**config.mk**
```make
export PLATFORM = ihp-sg13g2
export DESIGN_NAME = abc_input_conditioner
export DESIGN_NICKNAME = d
export VERILOG_FILES = /design/src/rtl/abc_stage_pkg.sv /design/src/rtl/debounce_bit.sv /design/src/rtl/abc_input_conditioner.sv
export SDC_FILE = /design/constraint.sdc
export NUM_CORES = 1
export LEC_CHECK = 0
export BUFFER_PORTS_ARGS = -buffer_cell sg13g2_buf_2
export CAP_MARGIN = 10
export CORE_MARGIN = 20
export CORE_UTILIZATION = 50
export DETAILED_ROUTE_END_ITERATION = 6
export GPL_TIMING_DRIVEN = 0
export PLACE_DENSITY = 0.76
export REMOVE_ABC_BUFFERS = 1
export SYNTH_ARGS = -nofsm -noshare
export SYNTH_HDL_FRONTEND = slang
export SYNTH_SLANG_ARGS = --single-unit
```
**constraint.sdc**
```tcl
create_clock -name clk -period 2.8 [get_ports clk]
set_input_delay 0.56 -clock clk [delete_from_list [all_inputs] [get_ports clk]]
set_output_delay 0.56 -clock clk [all_outputs]
set_load 0.02 [all_outputs]
```
**src/rtl/abc_stage_pkg.sv**
```systemverilog
// Shared types and helpers for the a/b/c input conditioning stage.
package abc_stage_pkg;

   typedef enum logic {MODE_MANUAL, MODE_SWEEP} mode_e;

   typedef logic [2:0] abc_t;

   // Bits needed to count 0..n-1, never less than one.
   function automatic int cnt_w(input int n);
      return (n > 1) ? $clog2(n) : 1;
   endfunction

endpackage

```
**src/rtl/debounce_bit.sv**
```systemverilog
// One raw async input: 2-flop synchroniser followed by a consecutive-mismatch debouncer.
module debounce_bit
   import abc_stage_pkg::*;
#(
   parameter int DEBOUNCE_CYCLES = 1000000
) (
   input  logic clk,
   input  logic rst_n,
   input  logic raw,
   output logic clean
);

   localparam int CW = cnt_w(DEBOUNCE_CYCLES);
   localparam logic [CW-1:0] CNT_LAST = CW'(DEBOUNCE_CYCLES - 1);

   logic          meta_q;
   logic          sync_q;
   logic          deb_q;
   logic          deb_d;
   logic [CW-1:0] cnt_q;
   logic [CW-1:0] cnt_d;

   always_ff @(posedge clk or negedge rst_n) begin
      if (!rst_n) begin
         meta_q <= 1'b0;
         sync_q <= 1'b0;
         deb_q  <= 1'b0;
         cnt_q  <= '0;
      end else begin
         meta_q <= raw;
         sync_q <= meta_q;
         deb_q  <= deb_d;
         cnt_q  <= cnt_d;
      end
   end

   // Any agreeing cycle restarts the count; the last mismatch cycle accepts the new value.
   always_comb begin
      deb_d = deb_q;
      cnt_d = '0;
      if (sync_q != deb_q) begin
         if (cnt_q == CNT_LAST) begin
            deb_d = sync_q;
         end else begin
            cnt_d = cnt_q + 1'b1;
         end
      end
   end

   assign clean = deb_q;

endmodule

```
**src/rtl/abc_input_conditioner.sv**
```systemverilog
// Conditions board switches into registered a/b/c, with an automatic sweep of all 8 patterns.
module abc_input_conditioner
   import abc_stage_pkg::*;
#(
   parameter int DEBOUNCE_CYCLES = 1000000,
   parameter int DWELL_CYCLES    = 50000000
) (
   input  logic       clk,
   input  logic       rst_n,
   input  logic [2:0] sw_in,
   input  logic       mode_sweep,
   output logic       a,
   output logic       b,
   output logic       c,
   output logic [2:0] pattern,
   output logic       update
);

   localparam int DW = cnt_w(DWELL_CYCLES);
   localparam logic [DW-1:0] DWELL_LAST = DW'(DWELL_CYCLES - 1);

   logic [3:0] raw_w;
   logic [3:0] deb_w;
   abc_t       sw_deb;
   logic       mode_deb;

   assign raw_w = {mode_sweep, sw_in};

   generate
      for (genvar i = 0; i < 4; i++) begin : g_deb
         debounce_bit #(
            .DEBOUNCE_CYCLES(DEBOUNCE_CYCLES)
         ) u_deb (
            .clk   (clk),
            .rst_n (rst_n),
            .raw   (raw_w[i]),
            .clean (deb_w[i])
         );
      end
   endgenerate

   assign sw_deb   = deb_w[2:0];
   assign mode_deb = deb_w[3];

   mode_e         state_q;
   mode_e         state_d;
   logic [DW-1:0] dwell_q;
   logic [DW-1:0] dwell_d;
   abc_t          pat_q;
   abc_t          pat_d;
   abc_t          abc_q;
   abc_t          abc_d;
   logic          update_q;

   always_ff @(posedge clk or negedge rst_n) begin
      if (!rst_n) begin
         state_q  <= MODE_MANUAL;
         dwell_q  <= '0;
         pat_q    <= '0;
         abc_q    <= '0;
         update_q <= 1'b0;
      end else begin
         state_q  <= state_d;
         dwell_q  <= dwell_d;
         pat_q    <= pat_d;
         abc_q    <= abc_d;
         update_q <= (abc_d != abc_q);
      end
   end

   // Mode transitions are checked before the dwell terminal count so they win a tie.
   always_comb begin
      state_d = state_q;
      dwell_d = '0;
      pat_d   = '0;
      abc_d   = abc_q;
      case (state_q)
         MODE_MANUAL: begin
            if (mode_deb) begin
               state_d = MODE_SWEEP;
               abc_d   = '0;
            end else begin
               abc_d   = sw_deb;
            end
         end
         MODE_SWEEP: begin
            if (!mode_deb) begin
               state_d = MODE_MANUAL;
               abc_d   = sw_deb;
            end else if (dwell_q == DWELL_LAST) begin
               pat_d   = pat_q + 3'd1;
               abc_d   = pat_d;
            end else begin
               dwell_d = dwell_q + 1'b1;
               pat_d   = pat_q;
               abc_d   = pat_q;
            end
         end
         default: begin
            state_d = MODE_MANUAL;
         end
      endcase
   end

   assign {a, b, c} = abc_q;
   assign pattern   = abc_q;
   assign update    = update_q;

endmodule

```
Yosys cells after proc, flatten, opt, wreduce, memory -nomap -nowiden

Cells that the tools add are included.

Flip-flop bits (word level): 126
Latch bits: 0
Bits in writable memories: 0
Memory bits (read-only): 0
Bits of input ports: 6
Output and inout port bits: 7
Word-level logic and storage cells: 60
Memories kept: 0

Add/subtract/negate cells: 6
Multiply operators: 0
Divide/modulo/power cells: 0
Magnitude comparators: 0
Equal/unequal tests: 10
Shift-type cells: 0
Multiplexer cells: 18
Bitwise operators: 1
Reductions and logical operators: 4

Operator list:

| kind                  | count |
|---|---|
| $mux 20               | 8 |
| $add 20x1->20 const B | 4 |
| $eq 20x20->1 const B  | 4 |
| $mux 26               | 3 |
| $add 26x1->26 const B | 1 |
| $eq 26x26->1 const B  | 1 |
| $mux 3                | 5 |
| $reduce_and 2->1      | 4 |
| $pmux 3 s2            | 1 |
| $ne 1x1->1            | 4 |
| $add 3x1->3 const B   | 1 |
| $ne 3x3->1            | 1 |
| $mux 1                | 1 |
| $not 1->1             | 1 |

Depth between registers and ports, before layout

Gate-level depths: netlist of run 1.

Word-level depth: 5
Gate-level depth with buffers: 8
Gate-level depth less buffers: 6

Cells and area by module

From an unflattened synthesis of run 1, not the netlist that was laid out.

Cells, all modules: 626
Area, all modules: 11,205.7 sq um

By module, submodules not included:

| module                | times used | cells each | area an instance (sq um) |
|---|---|---|---|
| debounce_bit          | 4          | 112        | 2,035.8 |
| abc_input_conditioner | 1          | 178        | 3,062.7 |

Worst setup path before layout of run 1

No wires, ideal clock.

Path kind: register -> register
From: reg dwell_q[0]
To: reg dwell_q[15]
Library setup time: 0.123 ns
Data arrival time: 1.179 ns
Path slack: 1.498 ns
Stages on the path, launching flop included: 9
Buffers on the path: 2
Period minus slack after synthesis: 1.302 ns
Cells stage by stage: dfrbpq_1 and4_1 buf_8 and4_1 buf_1 and4_1 nand4_1 xor2_1 nor2_1

Word-level cells in the longest chain between the ends: 4
Elaborated cells on any way between the ends: 5
Classes of those cells: 1 x add/sub; 1 x eq/ne; 3 x mux

Ends and longest elaborated chain:

| element                                       | RTL line                                                 | text |
|---|---|---|
| start: declaration                            | abc_input_conditioner.sv:47                              | `logic [DW-1:0] dwell_q;` |
| start signal: assignment                      | abc_input_conditioner.sv:64                              | `dwell_q <= dwell_d;` |
| $add 26x1->26 or $eq 26x26->1 (tied branches) | abc_input_conditioner.sv:94, abc_input_conditioner.sv:90 |  |
| $mux 26 *                                     | abc_input_conditioner.sv:90                              | `end else if (dwell_q == DWELL_LAST) begin` |
| $mux 26 *                                     | abc_input_conditioner.sv:87                              | `if (!mode_deb) begin` |
| $mux 26 *                                     | abc_input_conditioner.sv:77                              | `case (state_q)` |
| named net dwell_d[15]                         | abc_input_conditioner.sv:48                              | `logic [DW-1:0] dwell_d;` |

The timed path passes the listed nets; every way through them passes the cells marked *.
A chain may end at the register's enable or synchronous reset.

Worst setup path after layout of run 1

From: reg dwell_q[0]
To: reg update_q (netlist: update)

Word-level cells in the longest chain between the ends: 5

Ends and longest elaborated chain:

| element                | RTL line                    | text |
|---|---|---|
| $eq 26x26->1           | abc_input_conditioner.sv:90 |  |
| $mux 3                 | --                          |  |
| $mux 3                 | abc_input_conditioner.sv:87 |  |
| $pmux 3 s2             | abc_input_conditioner.sv:77 |  |
| named net abc_d[2]     | abc_input_conditioner.sv:52 | `abc_t abc_d;` |
| $ne 3x3->1             | abc_input_conditioner.sv:67 | `update_q <= (abc_d != abc_q);` |
| end signal: assignment | abc_input_conditioner.sv:67 |  |
| end: declaration       | abc_input_conditioner.sv:53 | `logic update_q;` |

The timed path passes the listed nets, and every way through them passes these cells.

==> results of run 1 <==
## logic make-up after synthesis
logic type / share of synthesized area
multiplexers: 0.00677
flip-flops: 0.576
buffers and inverters: 0.0361
AO/OA/AOI/OAI: 0.00339
AND/OR/NAND/NOR: 0.231
XOR/XNOR: 0.146
## worst paths after layout
check / depth (start not counted) / to / from
worst max-delay path: 6 / update$_DFF_PN0_ / dwell_q[0]$_DFF_PN0_
worst min-delay path: 0 / g_deb[3].u_deb.sync_q$_DFF_PN0_ / g_deb[3].u_deb.meta_q$_DFF_PN0_
worst max register to register: 6 / update$_DFF_PN0_ / dwell_q[0]$_DFF_PN0_
worst min register to register: 0 / g_deb[3].u_deb.sync_q$_DFF_PN0_ / g_deb[3].u_deb.meta_q$_DFF_PN0_
max in group asynchronous: 5 / g_deb[3].u_deb.cnt_q[3]$_DFF_PN0_ / rst_n
min in group asynchronous: 3 / state_q$_DFF_PN0_ / rst_n
## sequential cells by signal, indices dropped and copies added, names as in the netlist
name and count:
g_deb.u_deb.cnt_q 80, g_deb.u_deb.clean 4, dwell_q 26, g_deb.u_deb.sync_q 4, update 1, pattern 3, g_deb.u_deb.meta_q 4, pat_q 3
state_q 1
## worst max-delay path, delay by kind of cell (launching register included)
family                    cells  cell delay, ps
and+or+nand+nor               4             880
DFF                           1             220
AOI/OAI and AO/OA             1             220
xor gates and xnor gates      1             110
## layout make-up
type / instances / area share
flip-flops and latches: 126 / 0.502
multi-input cells: 392 / 0.338
clock buffers: 49 / 0.122
repair buffers: 46 / 0.0289
inverters: 19 / 0.00841
clock inverters: 2 / 0.000885
## per-stage QoR
step / util / cells
2_1_floorplan: - / 537
3_3_place_gp: 0.503 / 549
3_5_place_dp: 0.515 / 583
4_1_cts: 0.587 / 634
5_1_grt: 0.587 / 634
6_report: 0.587 / 634
## Yosys cell counts (7+ instances only)
cell,count
dfrbpq_1,126
nor2_1,115
xnor2_1,55
xor2_1,53
nand2_1,36
nand3_1,32
buf_1,25
nand4_1,22
inv_1,19
and4_1,15
nor4_1,13
and2_1,8
buf_2,7
nor3_1,7
## metal layers
| layer | global-route usage | up-vias | part of all wire |
|---|---|---|---|
| Metal1 | - | 2105 | - |
| Metal2 | 0.172 | 1764 | 0.60 |
| Metal3 | 0.0852 | 65 | 0.38 |
| Metal4 | 0 | 0 | 0.023 |
| Metal5 | 0 | - | 0 |
## where the power goes
group	internal [mW]	switching (mW)
sequential	2.46	0.0108
clock	1.69	0.653
combinational	0.0169	0.0413
==> results.cfg, run 1 <==
[floorplanning]
core_area_um2 = 21000
die-area_um2 = 34700
start_util = 0.511
io_pins = 13
tap_cells = 0
die_w_um = 186
rows = 38
die_h_um = 186

[timing]
finalCritPeriodShare = 0.555
final-max-slew-violation-count = 0
fin_tns_setup_ps = 0
drv_fanout = 1
max_slew.worst_pin.slew_ps = 369
rsz0062_at_grt = no
report.final.setup_viol = 0
setup_slack_ps = 1250
finClkSkew_ps = 7.40
hold_violations = 0
finalWorstPathRequiredPeriod_ps = 1550
slew_headroom = 0.853
hold_slack_ps = 191
max_freq_ghz = 0.643

[placed_design]
place_congestion = 0.455
dp_hpwl_mm = 10.3
place_ws_ps = 1090
placed_cell_area_um2 = 10800
io_buffers = 12

[outcome]
status = complete, but fails checks
violations = fanout limit

[setup_path]
crit_chain = and4_1, nand4_1, o21ai_1, nand3_1, xnor2_1, nand3_1
arrival_ps = 1790
critPathKind = flop to flop
crit_required_ps = 3040
crit_fanout = 7
critPathCaptureType = flop
regToRegSetupSlack_ps = 1250
crit_path_top_delay_cell = nand4_1
cp-start-kind = flop
cpMostUsedCell = nand3_1
critPathMaxStageDelay_ps = 360

[synthesis]
yosysTopAreaCell = dfrbpq_1
synth_area_per_cell_um2 = 18.8
synth_top_area_frac = 0.576
ys_ff_latch = 126
synth_cell_types = 27
synth-seq-area-share = 0.576
syn-cell-area_um2 = 10700
syn_inst = 571
synth.area.top_cells = dfrbpq_1 58%, nor2_1 7.8%, xnor2_1 7.5%, xor2_1 7.2%, nand3_1 2.7%
synth_flop_cell = dfrbpq_1
yosys_warnings = 1

[cts]
clk_path_buf_depth = 3
cts_buffers = 49
cts.sinks = 126
cts_resized = 0
ctsHoldBuffers = 0
clk_latency_ps = 360
postCtsSetupBuffers = 0
cts_max_level = 5
clk_pin_slew_ps = 20
tritoncts = built
root_buffer = buf_8

[final_layout]
final_nets = 640
layout_common_cells = 126 x dfrbpq_1, 115 x nor2_1, 55 x xnor2_1
seqCellArea_um2 = 6170
multi_input_area_um2 = 4150
syn_to_final_growth_pct = 14.8
n_antenna_cell = 0
fin_area_um2 = 12300
drive_gt1_frac = 0.106
nFillCells = 1018
layout_commonest_cell = dfrbpq_1

[route]
totalWireLength_mm = 14.9
wire_per_inst_um = 23.5
dr.first_iter.drc_count = 176
dr_wl_metal4_um = 344
wl_metal3_mm = 5.66
drtAntennaViolNets = 0
drc = 0
via_count = 3934
viasPerCell = 6.21
dr.pass1.iters = 4
drt-metal2-wl_mm = 8.90

[job]
maxCapViolCount = 0

[power]
power.leakage_nw = 627
ir_worst_vdd_uv = 5370
power_density_nw_per_um2 = 396
total_power_mw = 4.87

[global_routing]
grt_max_degree = 17
grt_usage = 0.0618
grt_pass1_vias = 4099
antenna_found_initial = 0
grt-ovfl-total = 0
grt_pass1_wl_mm = 25.0

[hold_path]
hold_class = flop to flop
(Power assumes the default switching activity.)
==> run 2, diff against run 1 <==
--- a/config.mk
+++ b/config.mk
@@ -11,7 +11,7 @@
 export CORE_UTILIZATION = 50
 export DETAILED_ROUTE_END_ITERATION = 6
 export GPL_TIMING_DRIVEN = 0
-export PLACE_DENSITY = 0.76
+export PLACE_DENSITY = 0.79
 export REMOVE_ABC_BUFFERS = 1
 export SYNTH_ARGS = -nofsm -noshare
 export SYNTH_HDL_FRONTEND = slang
==> constraint.sdc (replaced) <==
create_clock -name clk -period 1.3 [get_ports clk]
set_input_delay 0.26 -clock clk [delete_from_list [all_inputs] [get_ports clk]]
set_output_delay 0.26 -clock clk [all_outputs]
set_load 0.02 [all_outputs]
==> results.cfg, run 2 (synthesized netlist as in run 1, its figures left out) <==
[outcome]
status = complete, but fails checks
violations = fanout limit, setup timing

[setup_path]
cp_num_cells = 7
crit_family = simple AND/OR/NAND/NOR gates
critPathMaxStageDelay_ps = 210
crit_path_top_delay_cell = dfrbpq_2
cpMostUsedCell = nand3_1
crit_required_ps = 1530
crit_fanout = 5
crit_chain = nand4_1, buf_2, or3_1, o21ai_1, nand3_1, xnor2_1, nand3_1
regToRegSetupSlack_ps = -50
critPathKind = flop to flop
cp_num_buf_inv = 1
reg2reg_depth = 7
arrival_ps = 1580
reg2reg_from = dwell_q[21]$_DFF_PN0_
rr_endpoint = update$_DFF_PN0_
critPathCaptureType = flop
cp-start-kind = flop

[final_layout]
largest_reg_flops = 80
syn_to_final_growth_pct = 22.4
nFillCells = 938
drive_gt1_frac = 0.186
final_nets = 721
largest_registers = g_deb.u_deb.cnt_q: 80 flops, dwell_q: 26 flops
final_cells = 715
final_util = 0.626
seqCellArea_um2 = 6230
n_antenna_cell = 0
regMostFlops = g_deb.u_deb.cnt_q
layout_commonest_cell = nor2_1
multi_input_area_um2 = 4220
layout_common_cells = 113 x nor2_1, 95 x dfrbpq_1, 92 x buf_1

[hold_path]
hold_depth = 0
hold_class = flop to flop
min_from = g_deb[3].u_deb.meta_q$_DFF_PN0_
min_to = g_deb[3].u_deb.sync_q$_DFF_PN0_

[route]
totalWireLength_mm = 17.5
dr.first_iter.drc_count = 206
via_count = 4459
wire_per_inst_um = 24.5
drtAntennaViolNets = 0
viasPerCell = 6.24
dr.pass1.iters = 5
drc = 0

[global_routing]
grt_pass1_vias = 4437
grt_pass1_wl_mm = 27.4
grt_max_degree = 17
grt-ovfl-total = 0
grt_usage = 0.0668
antenna_found_initial = 0

[cts]
cts.sinks = 126
clk_pin_slew_ps = 20
root_buffer = buf_8
clk_path_buf_depth = 3
clk_latency_ps = 360
tritoncts = built
cts_max_level = 5
cts_buffers = 49

[timing]
rsz0062_at_grt = yes
hold_violations = 0
finalWorstPathRequiredPeriod_ps = 1350
drv_fanout = 1
finalCritPeriodShare = 1.04
slew_headroom = 0.892
finClkSkew_ps = 4.63
report.final.setup_viol = 8
final-max-slew-violation-count = 0
max_slew.worst_pin.slew_ps = 270
setup_slack_ps = -54.6
max_freq_ghz = 0.738

[floorplanning]
die_w_um = 186
die_h_um = 186
tap_cells = 0
die-area_um2 = 34700
start_util = 0.511
rows = 38
io_pins = 13
core_area_um2 = 21000

[placed_design]
io_buffers = 12
place_congestion = 0.463
dp_hpwl_mm = 10.3
place_inst = 582
place_ws_ps = -295

[power]
ir_worst_vdd_uv = 8920
power.leakage_nw = 594
power_density_nw_per_um2 = 802
total_power_mw = 10.5

[job]
maxCapViolCount = 0
-- run 2: changes by cell type in the layout (fill, tap and decap cells not counted), sizes merged --
| cell | change |
|---|---|
| buf | +77 |
| dlygate4sd3 | +4 |
-- run 2: layer usage --
metal	wire [um]	up-vias	global-route usage
Metal5	5	-	0
Metal2	10300	2068	0.187
Metal1	-	2275	-
Metal3	6650	114	0.0913
Metal4	583	2	0
-- run 2: layout make-up --
type,instances,share of cell area
Clock inverter,2,0.000830
Multi-Input combinational cell,392,0.322
Sequential cell,126,0.475
Clock buffer,49,0.115
Timing Repair Buffer,127,0.0797
Inverter,19,0.00788
-- run 2: how the worst max path moves through the flow --
| stage | from | endpoint | slack [ps] |
|---|---|---|---|
| floorplan | dwell_q[0]$_DFF_PN0_ | dwell_q[12]$_DFF_PN0_ | -30 |
| global placement | rst_n | g_deb[0].u_deb.cnt_q[3]$_DFF_PN0_ | -690 |
| detailed placement | dwell_q[0]$_DFF_PN0_ | dwell_q[13]$_DFF_PN0_ | -290 |
| CTS | g_deb[0].u_deb.cnt_q[3]$_DFF_PN0_ | g_deb[0].u_deb.cnt_q[18]$_DFF_PN0_ | -30 |
| global route | dwell_q[21]$_DFF_PN0_ | update$_DFF_PN0_ | -120 |
| finish | dwell_q[21]$_DFF_PN0_ | update$_DFF_PN0_ | -50 |
-- run 2: through the flow --
step	hold slack [ps]	instance area (um^2)	TNS, ps
after floorplan	184	10400	-308
after global placement	185	10500	-88560
after detailed placement	185	10800	-9080
after CTS	192	12700	-56.8
after global routing	194	13100	-1460
final	191	13100	-215
-- run 2: what timing repair did --
item	in CTS	in global routing
endpoints found under the setup margin	54	48
setup buffers	35	45
endpoints found under the hold margin	4	0
gates resized for setup	19	36
hold buffers	4	0
pin swaps	25	36
-- run 2: report_power, final --
part	switching (mW)	internal [mW]	total [mW]
logic	0.100	0.0521	0.153
registers	0.0194	5.30	5.32
clock network	1.41	3.64	5.05
